===== src/rtl/ipif_pkg.sv =====
// Shared types and helpers for the IPIF parameter bank: readback latency
// selector and the one-hot chip-enable check used on both bus directions.
package ipif_pkg;

   // Readback latency options: direct mux register or one extra pipeline stage.
   typedef enum logic [1:0] {
      RD_LAT_1 = 2'd1,
      RD_LAT_2 = 2'd2
   } rd_lat_e;

   // Widest chip-enable vector the one-hot helper accepts.
   localparam int unsigned CE_MAX_W = 32;

   // True when exactly one bit of the (zero-extended) chip-enable vector is set.
   function automatic logic is_onehot(input logic [CE_MAX_W-1:0] v);
      return (v != 32'd0) && ((v & (v - 32'd1)) == 32'd0);
   endfunction

endpackage


===== src/rtl/ipif_sr_timer.sv =====
// Loadable down-counter that flags the cycle on which it steps from 1 to 0.
// A load always wins over the expiry, so rewriting a register restarts the wait.
module ipif_sr_timer
   import ipif_pkg::*;
#(
   parameter int unsigned TIMEOUT = 0,
   parameter int unsigned CNT_W   = 1
)(
   input  logic clk,
   input  logic rst,
   input  logic load_i,
   output logic expire_o
);

   logic [CNT_W-1:0] cnt_q;
   logic [CNT_W-1:0] cnt_d;

   // Next count and expiry flag: reload on write, otherwise count down to zero.
   always_comb begin
      cnt_d    = cnt_q;
      expire_o = 1'b0;
      if (load_i) begin
         cnt_d = CNT_W'(TIMEOUT);
      end else if (cnt_q != '0) begin
         cnt_d    = cnt_q - CNT_W'(1);
         expire_o = (cnt_q == CNT_W'(1));
      end else begin
         cnt_d = cnt_q;
      end
   end

   // Counter register, cleared by the bus reset.
   always_ff @(posedge clk or posedge rst) begin
      if (rst) begin
         cnt_q <= '0;
      end else begin
         cnt_q <= cnt_d;
      end
   end

endmodule


===== src/rtl/ipif_param_bank.sv =====
// IPIF register bank: bus-writable parameter words driven to the IP core and
// status words read back from it. Chip-enables are edge-detected so a CE held
// until ack produces exactly one transaction.
module ipif_param_bank
   import ipif_pkg::*;
#(
   parameter int C_S_AXI_DATA_WIDTH = 32,
   parameter int N_REG              = 4,
   parameter type PARAM_T           = logic [N_REG*C_S_AXI_DATA_WIDTH-1:0],
   parameter PARAM_T DEFAULTS       = '0,
   parameter logic [N_REG*C_S_AXI_DATA_WIDTH-1:0] SELF_RESET = '0,
   parameter logic [N_REG*C_S_AXI_DATA_WIDTH-1:0] WRITE_MASK = '1,
   parameter int SR_TIMEOUT         = 0,
   parameter int RD_LATENCY         = 1
)(
   input  logic                            clk,
   input  logic                            IPIF_bus2ip_reset,
   input  logic [C_S_AXI_DATA_WIDTH-1:0]   IPIF_bus2ip_data,
   input  logic [C_S_AXI_DATA_WIDTH/8-1:0] IPIF_bus2ip_be,
   input  logic [N_REG-1:0]                IPIF_bus2ip_wrce,
   input  logic [N_REG-1:0]                IPIF_bus2ip_rdce,
   output logic [C_S_AXI_DATA_WIDTH-1:0]   IPIF_ip2bus_data,
   output logic                            IPIF_ip2bus_wrack,
   output logic                            IPIF_ip2bus_rdack,
   output logic                            IPIF_ip2bus_error,
   output PARAM_T                          parameters_out,
   input  PARAM_T                          parameters_in,
   output logic [N_REG-1:0]                wr_strobe,
   output logic [N_REG-1:0]                rd_strobe
);

   localparam int DW    = C_S_AXI_DATA_WIDTH;
   localparam int PW    = N_REG * DW;
   localparam int CNT_W = (SR_TIMEOUT > 0) ? $clog2(SR_TIMEOUT + 1) : 1;
   localparam logic [PW-1:0] DFLT   = DEFAULTS;
   localparam rd_lat_e       RD_LAT = (RD_LATENCY == 2) ? RD_LAT_2 : RD_LAT_1;

   // Flat vector overlaid with a word array so the bank can be handled either way.
   typedef union packed {
      logic [PW-1:0]                flat;
      logic [N_REG-1:0][DW-1:0]     word;
   } bank_u;

   bank_u             par_q, par_d, pin_s;
   logic [DW-1:0]     be_bits_s;
   logic [N_REG-1:0]  wr_hit_s, expire_s;
   logic              wr_any_q, rd_any_q;
   logic              wr_start_s, wr_ok_s, wr_bad_s;
   logic              rd_start_s, rd_ok_s, rd_bad_s;
   logic [DW-1:0]     rd_mux_s, rd_now_s;
   logic              rsp_vld_s, rsp_err_s;
   logic [DW-1:0]     rsp_data_s;
   logic              wrack_q, rdack_q, err_q;
   logic [DW-1:0]     rdata_q;
   logic [N_REG-1:0]  wr_strobe_q, rd_strobe_q;

   assign pin_s.flat = parameters_in;

   // A transaction starts only on the cycle a CE vector leaves all-zero.
   assign wr_start_s = (|IPIF_bus2ip_wrce) & ~wr_any_q;
   assign wr_ok_s    = wr_start_s & is_onehot(CE_MAX_W'(IPIF_bus2ip_wrce));
   assign wr_bad_s   = wr_start_s & ~wr_ok_s;
   assign wr_hit_s   = wr_ok_s ? IPIF_bus2ip_wrce : '0;
   assign rd_start_s = (|IPIF_bus2ip_rdce) & ~rd_any_q;
   assign rd_ok_s    = rd_start_s & is_onehot(CE_MAX_W'(IPIF_bus2ip_rdce));
   assign rd_bad_s   = rd_start_s & ~rd_ok_s;

   // One timeout counter per register; only its self-reset bits react to expiry.
   for (genvar gi = 0; gi < N_REG; gi++) begin : g_tmr
      ipif_sr_timer #(
         .TIMEOUT (SR_TIMEOUT),
         .CNT_W   (CNT_W)
      ) u_tmr (
         .clk      (clk),
         .rst      (IPIF_bus2ip_reset),
         .load_i   (wr_hit_s[gi]),
         .expire_o (expire_s[gi])
      );
   end

   // Expand byte enables to a per-bit enable.
   always_comb begin
      be_bits_s = '0;
      for (int b = 0; b < DW; b++) begin
         be_bits_s[b] = IPIF_bus2ip_be[b/8];
      end
   end

   // Next parameter bank: bus write merge has priority over IP-ack/timeout self-reset.
   always_comb begin
      par_d = par_q;
      for (int i = 0; i < N_REG; i++) begin
         for (int b = 0; b < DW; b++) begin
            if (wr_hit_s[i]) begin
               if (be_bits_s[b] && WRITE_MASK[i*DW+b]) begin
                  par_d.flat[i*DW+b] = IPIF_bus2ip_data[b];
               end else begin
                  par_d.flat[i*DW+b] = par_q.flat[i*DW+b];
               end
            end else if (SELF_RESET[i*DW+b] &&
                         (expire_s[i] || (pin_s.flat[i*DW+b] != DFLT[i*DW+b]))) begin
               par_d.flat[i*DW+b] = DFLT[i*DW+b];
            end else begin
               par_d.flat[i*DW+b] = par_q.flat[i*DW+b];
            end
         end
      end
   end

   // Readback mux; a multi-hot read returns zero.
   always_comb begin
      rd_mux_s = '0;
      for (int i = 0; i < N_REG; i++) begin
         if (IPIF_bus2ip_rdce[i]) begin
            rd_mux_s = pin_s.word[i];
         end else begin
            rd_mux_s = rd_mux_s;
         end
      end
      if (rd_ok_s) begin
         rd_now_s = rd_mux_s;
      end else begin
         rd_now_s = '0;
      end
   end

   if (RD_LAT == RD_LAT_2) begin : g_pipe
      logic          s1_vld_q, s1_err_q;
      logic [DW-1:0] s1_data_q;

      // Extra stage between the mux and the bus-side read registers.
      always_ff @(posedge clk or posedge IPIF_bus2ip_reset) begin
         if (IPIF_bus2ip_reset) begin
            s1_vld_q  <= 1'b0;
            s1_err_q  <= 1'b0;
            s1_data_q <= '0;
         end else begin
            s1_vld_q  <= rd_start_s;
            s1_err_q  <= rd_bad_s;
            s1_data_q <= rd_now_s;
         end
      end

      assign rsp_vld_s  = s1_vld_q;
      assign rsp_err_s  = s1_err_q;
      assign rsp_data_s = s1_data_q;
   end else begin : g_direct
      assign rsp_vld_s  = rd_start_s;
      assign rsp_err_s  = rd_bad_s;
      assign rsp_data_s = rd_now_s;
   end

   // Bank, CE history, acks, error, strobes and read data registers.
   always_ff @(posedge clk or posedge IPIF_bus2ip_reset) begin
      if (IPIF_bus2ip_reset) begin
         par_q.flat  <= DFLT;
         wr_any_q    <= 1'b0;
         rd_any_q    <= 1'b0;
         wrack_q     <= 1'b0;
         rdack_q     <= 1'b0;
         err_q       <= 1'b0;
         rdata_q     <= '0;
         wr_strobe_q <= '0;
         rd_strobe_q <= '0;
      end else begin
         par_q       <= par_d;
         wr_any_q    <= |IPIF_bus2ip_wrce;
         rd_any_q    <= |IPIF_bus2ip_rdce;
         wrack_q     <= wr_start_s;
         rdack_q     <= rsp_vld_s;
         err_q       <= wr_bad_s | (rsp_vld_s & rsp_err_s);
         rdata_q     <= rsp_vld_s ? rsp_data_s : '0;
         wr_strobe_q <= wr_hit_s;
         rd_strobe_q <= rd_ok_s ? IPIF_bus2ip_rdce : '0;
      end
   end

   assign parameters_out    = par_q.flat;
   assign IPIF_ip2bus_data  = rdata_q;
   assign IPIF_ip2bus_wrack = wrack_q;
   assign IPIF_ip2bus_rdack = rdack_q;
   assign IPIF_ip2bus_error = err_q;
   assign wr_strobe         = wr_strobe_q;
   assign rd_strobe         = rd_strobe_q;

endmodule


===== config.mk =====
export PLATFORM = ihp-sg13g2
export DESIGN_NAME = ipif_param_bank
export DESIGN_NICKNAME = d
export VERILOG_FILES = /design/src/rtl/ipif_pkg.sv /design/src/rtl/ipif_sr_timer.sv /design/src/rtl/ipif_param_bank.sv
export SDC_FILE = /design/constraint.sdc
export NUM_CORES = 1
export LEC_CHECK = 0
export BUFFER_PORTS_ARGS = -buffer_cell sg13g2_buf_2
export CAP_MARGIN = 15
export CORE_MARGIN = 24
export CORE_UTILIZATION = 44
export DETAILED_ROUTE_END_ITERATION = 8
export PLACE_DENSITY_LB_ADDON = 0.25
export SYNTH_ARGS = -nofsm -noshare
export SYNTH_HDL_FRONTEND = slang
export SYNTH_SLANG_ARGS = --single-unit

===== constraint.sdc =====
create_clock -name clk -period 3.8 [get_ports clk]
set_input_delay 0.38 -clock clk [delete_from_list [all_inputs] [get_ports clk]]
set_output_delay 0.38 -clock clk [all_outputs]
set_load 0.02 [all_outputs]

===== ihp-sg13g2_excerpts/config.mk =====
# From ihp-sg13g2/config.mk (excerpt)
# The design's config.mk overrides what is set with ?=.
export DONT_USE_CELLS += \
sg13g2_lgcp_1 \
sg13g2_sighold \
sg13g2_slgcp_1 \
sg13g2_dfrbp_2
export MIN_ROUTING_LAYER    ?= Metal2
export MAX_ROUTING_LAYER    ?= Metal5

===== ihp-sg13g2_excerpts/tech.lef =====
# From ihp-sg13g2/lef/sg13g2_tech.lef (excerpt)
LAYER Metal2
  TYPE ROUTING ;
  DIRECTION VERTICAL ;
  PITCH 0.48 ;
  WIDTH 0.20 ;
END Metal2
LAYER Metal3
  TYPE ROUTING ;
  DIRECTION HORIZONTAL ;
  PITCH 0.42 ;
  WIDTH 0.20 ;
END Metal3
LAYER Metal4
  TYPE ROUTING ;
  DIRECTION VERTICAL ;
  PITCH 0.48 ;
  WIDTH 0.20 ;
END Metal4
LAYER Metal5
  TYPE ROUTING ;
  DIRECTION HORIZONTAL ;
  PITCH 0.42 ;
  WIDTH 0.20 ;
END Metal5
# From ihp-sg13g2/lef/sg13g2_stdcell.lef (excerpt)
SITE CoreSite
  CLASS CORE ;
  SIZE 0.48 BY 3.78 ;
END CoreSite

===== ihp-sg13g2_excerpts/setRC.tcl =====
# From ihp-sg13g2/setRC.tcl (excerpt)
# kohm/um and pF/um, for estimates until the routed wires are extracted.
set_layer_rc -layer Metal2 -resistance 2.53519E-03 -capacitance 1.69121E-04
set_layer_rc -layer Metal3 -resistance 1.54329E-03 -capacitance 1.82832E-04
set_layer_rc -layer Metal4 -resistance 6.31424E-04 -capacitance 1.66454E-04
set_layer_rc -layer Metal5 -resistance 6.84051E-04 -capacitance 8.57431E-05
set_wire_rc -signal -resistance 2.07259E-03 -capacitance 1.73072E-04
set_wire_rc -clock -resistance 2.48603E-03 -capacitance 1.44812E-04

===== ihp-sg13g2_excerpts/cells.lib =====
/* Excerpt of the cell library that the flow read, with its values unchanged. It holds, for a
   selection of cell families, the type with the most total area after synthesis of run 1. Some
   cells of the worst setup path after layout of run 1 are included. Some of that path's arcs have
   their delay table, with only the index points near the path's slews and loads. Where several
   tables fit an arc's edges, the slowest sets its delay; tables that set no delay on this path are
   left out. Everything else is left out. */
/* ihp-sg13g2/lib/sg13g2_stdcell_typ_1p20V_25C.lib */
library (sg13g2_stdcell_typ_1p20V_25C) {
  delay_model : table_lookup;
  capacitive_load_unit (1,pf);
  leakage_power_unit : "1pW";
  time_unit : "1ns";
  voltage_unit : "1V";
  nom_temperature : 25;
  nom_voltage : 1.2;
  operating_conditions (sg13g2_stdcell_typ_1p20V_25C) {
    process : 1;
    temperature : 25;
    voltage : 1.2;
  }
  lu_table_template (TIMING_DELAY_7x7ds1) {
    variable_1 : input_net_transition;
    variable_2 : total_output_net_capacitance;
  }
  cell (sg13g2_a21oi_1) {
    area : 9.072;
    pin (Y) {
      direction : "output";
      function : "!((A1*A2)+B1)";
      max_capacitance : 0.3;
      timing () {
        related_pin : "A1";
        timing_sense : negative_unate;
        timing_type : combinational;
        cell_rise (TIMING_DELAY_7x7ds1) {
          index_1 ("0.0186, 0.0966");
          index_2 ("0.001, 0.0234, 0.039");
          values ( \
            "0.0469102, 0.178703, 0.268736", \
            "0.0726478, 0.211162, 0.301619" \
          );
        }
      }
    }
    pin (A1) {
      direction : "input";
      capacitance : 0.00301392;
    }
    pin (A2) {
      direction : "input";
      capacitance : 0.00304949;
    }
    pin (B1) {
      direction : "input";
      capacitance : 0.00287829;
    }
  }
  cell (sg13g2_a221oi_1) {
    area : 14.5152;
    cell_leakage_power : 157.856;
    pin (Y) {
      direction : "output";
      function : "!((A1*A2)+(B1*B2)+C1)";
      max_capacitance : 0.3;
      timing () {
        related_pin : "B1";
        timing_sense : negative_unate;
        timing_type : combinational;
        when : "(A1 * !A2 * B2 * !C1)";
        cell_fall (TIMING_DELAY_7x7ds1) {
          index_1 ("0.0186, 0.0966, 0.174, 0.3294");
          index_2 ("0.001, 0.0234");
          values ( \
            "0.0456987, 0.140543", \
            "0.0772352, 0.182867", \
            "0.0973099, 0.22022", \
            "0.125271, 0.279726" \
          );
        }
      }
    }
    pin (A1) {
      direction : "input";
      capacitance : 0.00296655;
    }
    pin (A2) {
      direction : "input";
      capacitance : 0.00300247;
    }
    pin (B1) {
      direction : "input";
      capacitance : 0.00292453;
    }
    pin (B2) {
      direction : "input";
      capacitance : 0.00302059;
    }
    pin (C1) {
      direction : "input";
      capacitance : 0.0028559;
    }
  }
  cell (sg13g2_buf_1) {
    area : 7.2576;
    pin (X) {
      direction : "output";
      function : "A";
      max_capacitance : 0.3;
      timing () {
        related_pin : "A";
        timing_sense : positive_unate;
        timing_type : combinational;
        cell_rise (TIMING_DELAY_7x7ds1) {
          index_1 ("0.0966, 0.174, 0.3294");
          index_2 ("0.0234, 0.039, 0.0648");
          values ( \
            "0.149228, 0.192875, 0.26469", \
            "0.170779, 0.214343, 0.286279", \
            "0.202704, 0.246186, 0.317797" \
          );
        }
      }
    }
    pin (A) {
      direction : "input";
      capacitance : 0.00226339;
    }
  }
  cell (sg13g2_buf_2) {
    area : 9.072;
    pin (X) {
      direction : "output";
      function : "A";
      max_capacitance : 0.6;
      timing () {
        related_pin : "A";
        timing_sense : positive_unate;
        timing_type : combinational;
        cell_rise (TIMING_DELAY_7x7ds1) {
          index_1 ("0.0186, 0.0966");
          index_2 ("0.001, 0.0468");
          values ( \
            "0.0560683, 0.126202", \
            "0.0935084, 0.164723" \
          );
        }
      }
    }
    pin (A) {
      direction : "input";
      capacitance : 0.00261926;
    }
  }
  cell (sg13g2_dfrbpq_1) {
    area : 48.9888;
    cell_leakage_power : 510.516;
    pin (Q) {
      direction : "output";
      function : "IQ";
      max_capacitance : 0.3;
    }
    pin (CLK) {
      direction : "input";
      capacitance : 0.00276968;
    }
    pin (D) {
      direction : "input";
      capacitance : 0.00141962;
    }
    pin (RESET_B) {
      direction : "input";
      capacitance : 0.00508666;
    }
    ff (IQ,IQN) {
      clear : "RESET_B'";
      clocked_on : "CLK";
      next_state : "D";
    }
  }
  cell (sg13g2_mux2_1) {
    area : 18.144;
    cell_leakage_power : 246.339;
    pin (X) {
      direction : "output";
      function : "(!S*A0)+(S*A1)";
      max_capacitance : 0.3;
    }
    pin (A0) {
      direction : "input";
      capacitance : 0.00278055;
    }
    pin (A1) {
      direction : "input";
      capacitance : 0.00288461;
    }
    pin (S) {
      direction : "input";
      capacitance : 0.00505031;
    }
  }
  cell (sg13g2_nand2_1) {
    area : 7.2576;
    cell_leakage_power : 81.2456;
    pin (Y) {
      direction : "output";
      function : "!(A*B)";
      max_capacitance : 0.3;
    }
    pin (A) {
      direction : "input";
      capacitance : 0.00288593;
    }
    pin (B) {
      direction : "input";
      capacitance : 0.00297812;
    }
  }
  cell (sg13g2_nor2b_1) {
    area : 9.072;
    pin (Y) {
      direction : "output";
      function : "!(A+!B_N)";
      max_capacitance : 0.3;
      timing () {
        related_pin : "B_N";
        timing_sense : positive_unate;
        timing_type : combinational;
        cell_rise (TIMING_DELAY_7x7ds1) {
          index_1 ("0.0186, 0.0966");
          index_2 ("0.001, 0.0234");
          values ( \
            "0.0718906, 0.203199", \
            "0.105429, 0.236985" \
          );
        }
      }
    }
    pin (A) {
      direction : "input";
      capacitance : 0.00292348;
    }
    pin (B_N) {
      direction : "input";
      capacitance : 0.00226593;
    }
  }
  cell (sg13g2_or3_1) {
    area : 12.7008;
    cell_leakage_power : 121.923;
    pin (X) {
      direction : "output";
      function : "(A+B+C)";
      max_capacitance : 0.3;
      timing () {
        related_pin : "B";
        timing_sense : positive_unate;
        timing_type : combinational;
        cell_fall (TIMING_DELAY_7x7ds1) {
          index_1 ("0.0186, 0.0966");
          index_2 ("0.001, 0.0234");
          values ( \
            "0.128107, 0.203094", \
            "0.156272, 0.231527" \
          );
        }
      }
    }
    pin (A) {
      direction : "input";
      capacitance : 0.00259423;
    }
    pin (B) {
      direction : "input";
      capacitance : 0.00252763;
    }
    pin (C) {
      direction : "input";
      capacitance : 0.00240308;
    }
  }
}

Use of the excerpt's cells after synthesis of run 1:

Cells by type
* dfrbpq_1: number 173, total area 8475.1 um^2
* mux2_1: number 128, total area 2322.4 um^2
* a221oi_1: number 32, total area 464.5 um^2
* or3_1: number 32, total area 406.4 um^2
* a21oi_1: number 38, total area 344.7 um^2
* nand2_1: number 44, total area 319.3 um^2
* buf_1: number 16, total area 116.1 um^2
* nor2b_1: number 11, total area 99.8 um^2
* buf_2: number 4, total area 36.3 um^2
* other types (15): number 91, total area 1005.2 um^2
* total: number 569, total area 13589.9 um^2

Slew, load and delay along the final worst setup path of run 1:

With extracted wires. A load is pins plus wire; the timer also models wire resistance, so a delay can differ from the table's value at that load.

* path type: input to register
* input arrival: 0.3800 ns

Arc by arc
* buf_2: timing arc A -> X, transitions rise -> rise, input wire delay 0.0002 ns, input slew 0.0005 ns, fanout 5, load capacitance 0.0254 pF, cell delay 0.0843 ns, output arrival 0.4645 ns
* nor2b_1: timing arc B_N -> Y, transitions rise -> rise, input wire delay 0.0001 ns, input slew 0.0606 ns, fanout 4, load capacitance 0.0199 pF, cell delay 0.2009 ns, output arrival 0.6655 ns
* buf_1: timing arc A -> X, transitions rise -> rise, input wire delay 0.0000 ns, input slew 0.1816 ns, fanout 8, load capacitance 0.0326 pF, cell delay 0.1977 ns, output arrival 0.8633 ns
* buf_1: timing arc A -> X, transitions rise -> rise, input wire delay 0.0002 ns, input slew 0.1392 ns, fanout 8, load capacitance 0.0311 pF, cell delay 0.1824 ns, output arrival 1.0458 ns
* buf_1: timing arc A -> X, transitions rise -> rise, input wire delay 0.0003 ns, input slew 0.1327 ns, fanout 8, load capacitance 0.0402 pF, cell delay 0.2060 ns, output arrival 1.2521 ns
* a221oi_1: timing arc B1 -> Y, transitions rise -> fall, input wire delay 0.0004 ns, input slew 0.1693 ns, fanout 1, load capacitance 0.0039 pF, cell delay 0.1119 ns, output arrival 1.3644 ns
* or3_1: timing arc B -> X, transitions fall -> fall, input wire delay 0.0000 ns, input slew 0.0960 ns, fanout 1, load capacitance 0.0041 pF, cell delay 0.1665 ns, output arrival 1.5309 ns
* a21oi_1: timing arc A1 -> Y, transitions fall -> rise, input wire delay 0.0000 ns, input slew 0.0370 ns, fanout 1, load capacitance 0.0033 pF, cell delay 0.0665 ns, output arrival 1.5974 ns

* arrival: 1.5974 ns
* data required time: 4.0356 ns
* slack: 2.4381 ns

==> key figures, run 1 <==
Timing
  • Final setup viols: 0
  • Final Max Tran Viols: 0
  • RSZ-0062 raised after global routing: false
  • Final hold viol count: 0
  • Min Tclk post-route: roughly 1.4 ns
  • FMAX: 734 MHz
  • Crit share post-route: 0.358
  • Max-fanout violation count: 1
  • Fin Setup TNS: 0 ns
  • Clock skew: approximately 0.015 ns
  • Worst Max-Slew Pin Slew: ~0.43 ns
  • Headroom to the max-slew limit: 0.830

Worst setup path
  • FF-to-FF End: parameters_out[87]
  • Critical Path Slowest Stage Cell: buf_1
  • Crit path DAT: ~1.6 ns
  • Largest fanout on the critical path: 8
  • Worst Setup End Kind: flop
  • Crit start category: input port
  • Critical path required time: about 4 ns
  • Critical Path Start: IPIF_bus2ip_rdce[0]
  • Setup crit end: IPIF_ip2bus_data[11]
  • Crit path kind: input port to flop
  • CP Cell Sequence: buf_2 -> nor2b_1 -> buf_1 -> buf_1 -> buf_1 -> a221oi_1 -> or3_1 -> a21oi_1
  • FF-to-FF Start: wr_any_q
  • R2r worst-path depth: 4
  • Largest stage delay, worst path: ~0.21 ns
  • R2R Setup Slk: 2.50 ns
  • Top cell by count, worst path: buf_1

Final layout
  • Fill cell count: roughly 1500
  • Fin util: 0.608
  • Most frequent cells in the layout: 345 x buf_2, 173 x dfrbpq_1, 128 x mux2_1
  • Area of the multi-input gates: 0.00449 mm2
  • Most common cell after layout, fill and taps aside: buf_2
  • Ant diodes: 0
  • Reg area: 0.00848 mm2
  • Area growth syn-to-layout: 33.6%
  • Final-stage net count: between 1000 and 1500
  • Share of cells above drive strength 1: 0.414
  • Post-Layout Cell Count: 991

Place
  • DP HPWL: between 20000 and 30000 um
  • Placed Cells: between 900 and 1000
  • # port buffers: 344
  • RePlAce Congestion: between 0.6 and 0.7

Clocking
  • H-tree lvl count: 5
  • Hold_buf cts: 0
  • Worst-path clk slew: around 0.030 ns
  • CTS Root Cell: buf_8
  • Num CTS Buffers: 49
  • Clk sink count: around 170
  • Longest Clk Path Bufs: 3
  • Worst-Skew Late Latency: roughly 0.37 ns
  • Post_cts resized: 0
  • CTS tree: done
  • Total setup buffers inserted after CTS: 0

Route
  • DR vias: 5856
  • Avg WL per Cell: approximately 37 um
  • Routed WL: around 37000 um
  • DRC viols: 0
  • DRT Pass-1 Iters: 4
  • 1st-iter DRT viols: between 200 and 300
  • Antenna-violating nets left: 0
  • Via-per-instance ratio: 5.91

Logic synthesis
  • Avg Cell Area, Syn: roughly 24 um2
  • Count of warnings emitted by yosys: 1
  • Syn Nets: roughly 740
  • Sequential share of the synthesized area: 0.624
  • Synth Flop Type: dfrbpq_1
  • Register bit count reported by yosys: about 170
  • Yosys cell types: 24
  • Cells after Synth: about 570
  • Post-Syn Area: between 0.01 and 0.015 mm2

Global route
  • First-pass GRT wire length: 52600 um
  • Antenna violations before repair: 0
  • Total GRT Usage: 0.0958
  • Pin count of the biggest net entering global routing: 17
  • Gr ovfl total: 0
  • Vias in the first global route: around 6500

Floorplanning
  • Width of the die: roughly 220 um
  • Number of cell rows: 45
  • Tap cells: 0
  • Core Area: 0.0299 mm2
  • I/O pin cnt: 345
  • Die height: about 220 um
  • Initial core utilization: 0.455
  • Die footprint: between 0.05 and 0.06 mm2

Pwr
  • Leak Pwr: approximately 900 nW
  • PwrDens: 262 mW/mm2
  • Peak supply drop: around 2.8 mV
  • Switching share of power: 0.166
  • Net Switching: 0.792 mW
  • Power Total: 4.77 mW
  • Power Internal: about 4.0 mW
  • Gate power share: 0.067
  • Seq pwr share: 0.544
  • Clock network power share: 0.389

Run status
  • Violated checks: fanout limit
  • Outcome: complete, but fails checks

Run
  • Max_cap viols: 0

Hold path
  • Hold Path Class: input port to flop
[power by group through the flow]
stage	Clock (mW)	Sequential, mW	Combinational, mW
detailed placement	0	2.61	0.319
global route	1.96	2.60	0.345
floorplan	0	2.67	0.110
global placement	0	2.61	0.316
finish	1.85	2.59	0.319
CTS	1.87	2.59	0.321
[through the flow]
step                      area [um2]  hold WS [ns]  worst slack, ns
final                          18200         0.196             2.44
after global routing           18200         0.161             2.33
after CTS                      18200         0.176             2.44
after detailed placement       16600         0.257             2.04
after global placement         16600         0.258             2.08
after floorplan                13600         0.252            0.272
[per-layer routing]
metal	routed length, um	track usage	share of wire	vias to the layer above
Metal2	18300	0.221	0.50	2774
Metal4	646	0.00164	0.018	0
Metal3	17900	0.166	0.49	83
Metal1	-	-	-	2999
Metal5	0	0	0	-
[logic make-up (layout without fill, tap and decap cells)]
kind of cell    Yosys count  in the layout  synth area share
compound gates           73             73            0.0615
buf+inv                  52            474            0.0457
simple gates            142            142            0.0972
xor+xnor                  1              1           0.00107
mux                     128            128             0.171
flops                   173            173             0.624
[registers in the layout, indices dropped and copies added, names as in the netlist]
name / flops
wr_any_q: 1
IPIF_ip2bus_wrack: 1
IPIF_ip2bus_data: 32
IPIF_ip2bus_error: 1
parameters_out: 128
IPIF_ip2bus_rdack: 1
wr_strobe: 4
rd_strobe: 4
rd_any_q: 1
[how the worst min path moves through the flow]
stage               slack, ns                  from                   end  depth (start not counted)
finish                   0.20    parameters_in[108]  IPIF_ip2bus_data[12]                          3
global route             0.16  IPIF_bus2ip_data[16]    parameters_out[16]                          2
CTS                      0.18    parameters_in[108]  IPIF_ip2bus_data[12]                          3
detailed placement       0.26              wr_any_q     IPIF_ip2bus_wrack                          1
global placement         0.26              wr_any_q     IPIF_ip2bus_wrack                          1
floorplan                0.25              rd_any_q     IPIF_ip2bus_rdack                          1
[Yosys cell counts, types with 4 or more instances]
library cell    n  area (um2)
a221oi_1       32         464
nand2_2         8        87.1
a21oi_1        38         345
buf_4          19         276
or3_1          32         406
buf_1          16         116
nand2_1        44         319
nor2b_1        11        99.8
dfrbpq_1      173        8480
inv_1           4        21.8
buf_8           6         142
mux2_1        128        2320
buf_2           4        36.3
nor2_1         38         276
[cell type report]
class                           instances  share of cell area
Sequential cell                       173               0.467
Multi-Input combinational cell        344               0.247
Timing Repair Buffer                  405               0.196
Clock buffer                           49              0.0828
Clock inverter                         13             0.00390
Inverter                                7             0.00280
[worst max-delay path: cells and delay by family]
kind	cells	cell delay, ns
buf+inv	4	0.67
simple gates	2	0.37
compound gates	2	0.18
Power figures use the tool's default switching activity.
==> run 2, diff against run 1 <==
==> constraint.sdc (replaced) <==
create_clock -name clk -period 1.1 [get_ports clk]
set_input_delay 0.11 -clock clk [delete_from_list [all_inputs] [get_ports clk]]
set_output_delay 0.11 -clock clk [all_outputs]
set_load 0.02 [all_outputs]
==> run 2 against run 1 <==
  * The run still ends with fanout limit unresolved
  * Global-route usage grew 0.69 points
  * Final cell count is 12% higher
  * Count of clock-buffer cells in the layout did not move
  * Combinational power rose to 4.2 times the previous value
  * Worst hold slack worse by 0.18 ns
  * Critical path type unchanged
==> key figures, run 2 (synthesis gave the netlist of run 1 again) <==
Worst setup path
  • FF-to-FF Start: wr_any_q
  • Setup crit end: IPIF_ip2bus_data[7]
  • Largest fanout on the critical path: 8
  • CP Cell Sequence: dlygate4sd3_1 -> buf_2 -> nor2b_1 -> buf_4 -> buf_2 -> a221oi_1 -> or3_1 -> a21oi_1
  • Crit path kind: input port to flop
  • CP Depth: 8
  • Critical path required time: 1.35 ns
  • Top Family by Delay on Critical Path: buffers and inverters
  • Crit start category: input port
  • Crit path DAT: about 1.3 ns
  • R2r worst-path depth: 3
  • CP Buf/Inv Count: 4
  • Critical Path Start: IPIF_bus2ip_rdce[1]
  • FF-to-FF End: parameters_out[14]
  • Top cell by count, worst path: buf_2
  • Largest stage delay, worst path: 0.37 ns
  • Worst Setup End Kind: flop
  • Critical Path Slowest Stage Cell: dlygate4sd3_1
  • R2R Setup Slk: 0.10 ns

Timing
  • Worst Max-Slew Pin Slew: between 0.2 and 0.25 ns
  • Max-fanout violation count: 1
  • FMAX: 918 MHz
  • Clock skew: 0.0113 ns
  • Final Max Tran Viols: 0
  • Final hold slack: ~0.02 ns
  • Final setup viols: 0
  • Crit share post-route: 0.991
  • Final hold viol count: 0
  • Min Tclk post-route: around 1.1 ns
  • Headroom to the max-slew limit: 0.908

Run status
  • Outcome: complete, but fails checks
  • Violated checks: fanout limit

Final layout
  • Fill cell count: about 1300
  • Post-Layout Cell Count: roughly 1100
  • Max reg flops: roughly 130
  • Reg area: around 0.0085 mm2
  • Area growth syn-to-layout: 47.0%
  • Most common cell after layout, fill and taps aside: buf_2
  • Area of the multi-input gates: 0.00449 mm2
  • Ant diodes: 0
  • Final-stage net count: ~1300
  • Share of cells above drive strength 1: 0.411
  • Most frequent cells in the layout: 369 x buf_2, 173 x dfrbpq_1, 128 x mux2_1
  • Design Area, Final: 0.0200 mm2

Route
  • DR vias: between 6000 and 7000
  • Antenna-violating nets left: 0
  • WL Metal4: approximately 1500 um
  • Via-per-instance ratio: roughly 6
  • Metal3 WL post-DR: 18500 um
  • DRC viols: 0
  • Top Layer Used: Metal4
  • DRT Pass-1 Iters: 5
  • Routed WL: slightly below 40000 um
  • 1st-iter DRT viols: roughly 370
  • Avg WL per Cell: about 36 um
  • WL Metal2: 19700 um

Place
  • Placed Cells: ~960
  • # port buffers: approximately 340
  • DP HPWL: roughly 30000 um
  • Cell Area, Placed: 0.0170 mm2
  • RePlAce Congestion: between 0.6 and 0.7

Floorplanning
  • Width of the die: ~220 um
  • Initial core utilization: 0.455
  • Tap cells: 0
  • Core Area: between 0.02 and 0.03 mm2
  • Die footprint: 0.0501 mm2
  • Number of cell rows: 45
  • I/O pin cnt: between 300 and 400
  • Die height: between 200 and 250 um

Pwr
  • PwrDens: approximately 840 mW/mm2
  • Leak Pwr: slightly above 800 nW
  • Peak supply drop: 12.0 mV

Clocking
  • Worst-path clk slew: approximately 0.030 ns
  • H-tree lvl count: 5
  • Worst-Skew Late Latency: 0.37 ns
  • CTS Root Cell: buf_8
  • Num CTS Buffers: between 40 and 50
  • Clk sink count: around 170
  • CTS tree: done
  • Longest Clk Path Bufs: 3

Global route
  • Gr ovfl total: 0
  • Vias in the first global route: between 7000 and 8000
  • Total GRT Usage: 0.103
  • First-pass GRT wire length: 57000 um
  • Pin count of the biggest net entering global routing: 17
  • Antenna violations before repair: 0

Hold path
  • Hold Path Class: input port to flop

Run
  • Max_cap viols: 0
run 2: changes by cell type in the layout (fill, tap and decap cells not counted), sizes merged:
cell         previous run  this run
dlygate4sd3             0        84
buf                   454       484
run 2: routing by layer:
metal   up-vias  track usage
Metal1     3224            -
Metal3      174        0.171
Metal2     3070        0.241
Metal4        0      0.00691
Metal5        -            0
run 2: layout make-up:
type	count	area share
sequential	173	0.424
timing repair buffer	519	0.269
multi-input combinational	344	0.225
clock buffer	49	0.0753
clock inverter	13	0.00354
inverter	7	0.00281
run 2: per-stage QoR:
step | TNS (ns) | utilization | worst slack [ns] | total power [mW]
finish | 0 | 0.669 | 0.0102 | 16.7
global route | -0.0226 | 0.669 | -0.00575 | 17.2
CTS | 0 | 0.667 | 0.0362 | 16.8
detailed placement | 0 | 0.568 | 0.0183 | 10.2
global placement | 0 | 0.568 | 0.0428 | 10.2
floorplan | 0 | - | 0.0252 | 9.55
run 2: how the worst min path moves through the flow:
stage               slack, ns                   end  cells past startpoint           startpoint
floorplan                0.21          rd_strobe[0]                      2  IPIF_bus2ip_rdce[0]
global placement         0.29     IPIF_ip2bus_rdack                      1             rd_any_q
detailed placement       0.29     IPIF_ip2bus_rdack                      1             rd_any_q
CTS                     0.001  IPIF_ip2bus_data[30]                      4    parameters_in[94]
global route            0.008   IPIF_ip2bus_data[7]                      4    parameters_in[71]
finish                   0.02   IPIF_ip2bus_data[5]                      4    parameters_in[69]
run 2: tightest hold or removal path: stages:
cell     delay (ns)
buf_2          0.06
nor2_1         0.05
or3_1          0.08
a21oi_1        0.05
run 2: power breakdown:
group,switching (mW),internal [mW]
Sequential,0.0928,8.87
Clock,2.05,4.35
Combinational,0.647,0.701
run 2: what timing repair did:
action / 4_1_cts / 5_1_grt
endpoints found under the setup margin: 0 / 22
gates resized for setup: 0 / 6
hold endpoints to repair: 166 / 0
hold buffers: 84 / 0
setup buffers: 0 / 2
==> run 3, diff against run 2 <==
==> constraint.sdc (replaced) <==
create_clock -name clk -period 1.1 [get_ports clk]
set_input_delay 0.22 -clock clk [delete_from_list [all_inputs] [get_ports clk]]
set_output_delay 0.22 -clock clk [all_outputs]
set_load 0.02 [all_outputs]
==> run 3 against run 2 <==
  * Critical path type is now flop to flop
  * Count of clock-buffer cells in the layout is the same
  * Via count shrank 8.6%
  * Sequential power is essentially flat
  * Wire length shrank 9.5%
  * The run still ends with fanout limit unresolved
  * Largest power group unchanged
==> key figures, run 3 (synthesis gave the netlist of run 1 again) <==
Final layout
  • Max reg flops: 128
  • Most common cell after layout, fill and taps aside: buf_2
  • Final-stage net count: ~1200
  • Most frequent cells in the layout: 359 x buf_2, 173 x dfrbpq_1, 128 x mux2_1
  • Ant diodes: 0
  • Share of cells above drive strength 1: 0.428
  • Area growth syn-to-layout: 41.1%

Global route
  • Total GRT Usage: 0.0923
  • Vias in the first global route: 6449
  • First-pass GRT wire length: slightly above 50000 um
  • Gr ovfl total: 0
  • Pin count of the biggest net entering global routing: 17
  • Antenna violations before repair: 0

Floorplanning
  • Die footprint: ~0.05 mm2
  • Die height: ~220 um
  • Tap cells: 0
  • Number of cell rows: 45
  • I/O pin cnt: around 350
  • Core Area: ~0.03 mm2
  • Initial core utilization: 0.455
  • Width of the die: ~220 um

Run status
  • Violated checks: fanout limit
  • Outcome: complete, but fails checks

Clocking
  • Worst-Skew Late Latency: 0.38 ns
  • CTS tree: done
  • Clk sink count: 173
  • CTS Root Cell: buf_8
  • Longest Clk Path Bufs: 3
  • Total setup buffers inserted after CTS: 0
  • Num CTS Buffers: slightly below 50
  • H-tree lvl count: 5
  • Worst-path clk slew: about 0.030 ns

Route
  • Routed WL: 35900 um
  • DRC viols: 0
  • Avg WL per Cell: 34.1 um
  • 1st-iter DRT viols: ~260
  • DR vias: a little under 6000
  • DRT Pass-1 Iters: 4
  • Via-per-instance ratio: 5.62
  • Antenna-violating nets left: 0

Worst setup path
  • FF-to-FF Start: wr_any_q
  • Crit start category: flop
  • Crit path DAT: 1.17 ns
  • Worst Setup End Kind: flop
  • R2r worst-path depth: 4
  • Largest fanout on the critical path: 8
  • R2R Setup Slk: 0.17 ns
  • FF-to-FF End: parameters_out[119]
  • Setup crit end: parameters_out[119]
  • Critical Path Start: wr_any_q
  • Crit path kind: flop to flop
  • Critical path required time: ~1.3 ns

Timing
  • FMAX: roughly 1100 MHz
  • Final Max Tran Viols: 0
  • Final hold slack: approximately 0.032 ns
  • Final setup viols: 0
  • Clock skew: 0.0202 ns
  • Max-fanout violation count: 1
  • Headroom to the max-slew limit: 0.910
  • Min Tclk post-route: 0.929 ns
  • Final hold viol count: 0
  • Fin Setup TNS: 0 ns
  • Worst Max-Slew Pin Slew: ~0.22 ns
  • Crit share post-route: 0.845
  • RSZ-0062 raised after global routing: false

Pwr
  • PwrDens: 861 mW/mm2
  • Peak supply drop: roughly 15 mV
  • Leak Pwr: approximately 840 nW

Hold path
  • Hold Path Class: input port to flop

Place
  • # port buffers: roughly 340
  • RePlAce Congestion: between 0.6 and 0.7
  • DP HPWL: between 20000 and 30000 um

Run
  • Max_cap viols: 0
[run 3: report_power, final]
| group | internal [mW] | switching [mW] | total (mW) |
|---|---|---|---|
| combinational | 0.585 | 0.609 | 1.19 |
| clock | 4.35 | 2.00 | 6.35 |
| sequential | 8.87 | 0.0893 | 8.96 |
| total | 13.8 | 2.70 | 16.5 |
[run 3: worst min-delay path by stage]
| stage | startpoint | endpoint | slack (ns) | depth (start not counted) |
|---|---|---|---|---|
| final | parameters_in[119] | IPIF_ip2bus_data[23] | 0.03 | 3 |
| after global routing | IPIF_bus2ip_data[2] | parameters_out[66] | 0.0003 | 2 |
| after CTS | parameters_in[103] | IPIF_ip2bus_data[7] | 0.006 | 3 |
| after detailed placement | rd_any_q | IPIF_ip2bus_rdack | 0.29 | 1 |
| after global placement | rd_any_q | IPIF_ip2bus_rdack | 0.27 | 1 |
| after floorplan | rd_any_q | IPIF_ip2bus_rdack | 0.25 | 1 |
[run 3: worst max-delay path, cell delays in order, from the launching register on]
cell	delay, ns
dfrbpq_1	0.21
nor2b_1	0.18
nand2_1	0.13
buf_8	0.13
mux2_1	0.14
[run 3: per-layer routing]
layer	up-vias	global-route usage	wire [um]
Metal1	3114	-	-
Metal4	0	0.00164	659
Metal5	-	0	0
Metal2	2705	0.202	17000
Metal3	91	0.168	18200
[run 3: timing repair]
item | in CTS | in global routing
endpoints found under the hold margin | 0 | 32
hold buffers | 0 | 20
resized for setup | 0 | 0
[run 3: final cells by class]
cell class                      count  area, um2
Inverter                            7       63.5
Multi-Input combinational cell    344       4490
Clock inverter                     13       70.8
Fill cell                        1384      10700
Timing Repair Buffer              465       4560
Sequential cell                   173       8480
Clock buffer                       49       1500
[run 3: through the flow]
step,setup slack [ns],instance area (um2),power [mW],instances,utilization
after floorplan,0.152,13600,9.54,569,-
after global placement,-0.00742,17300,10.2,969,0.578
after detailed placement,-0.0163,17300,10.2,969,0.578
after CTS,0.137,18800,16.5,1031,0.631
after global routing,0.0692,19200,17.0,1051,0.641
final,0.171,19200,16.5,1051,0.641
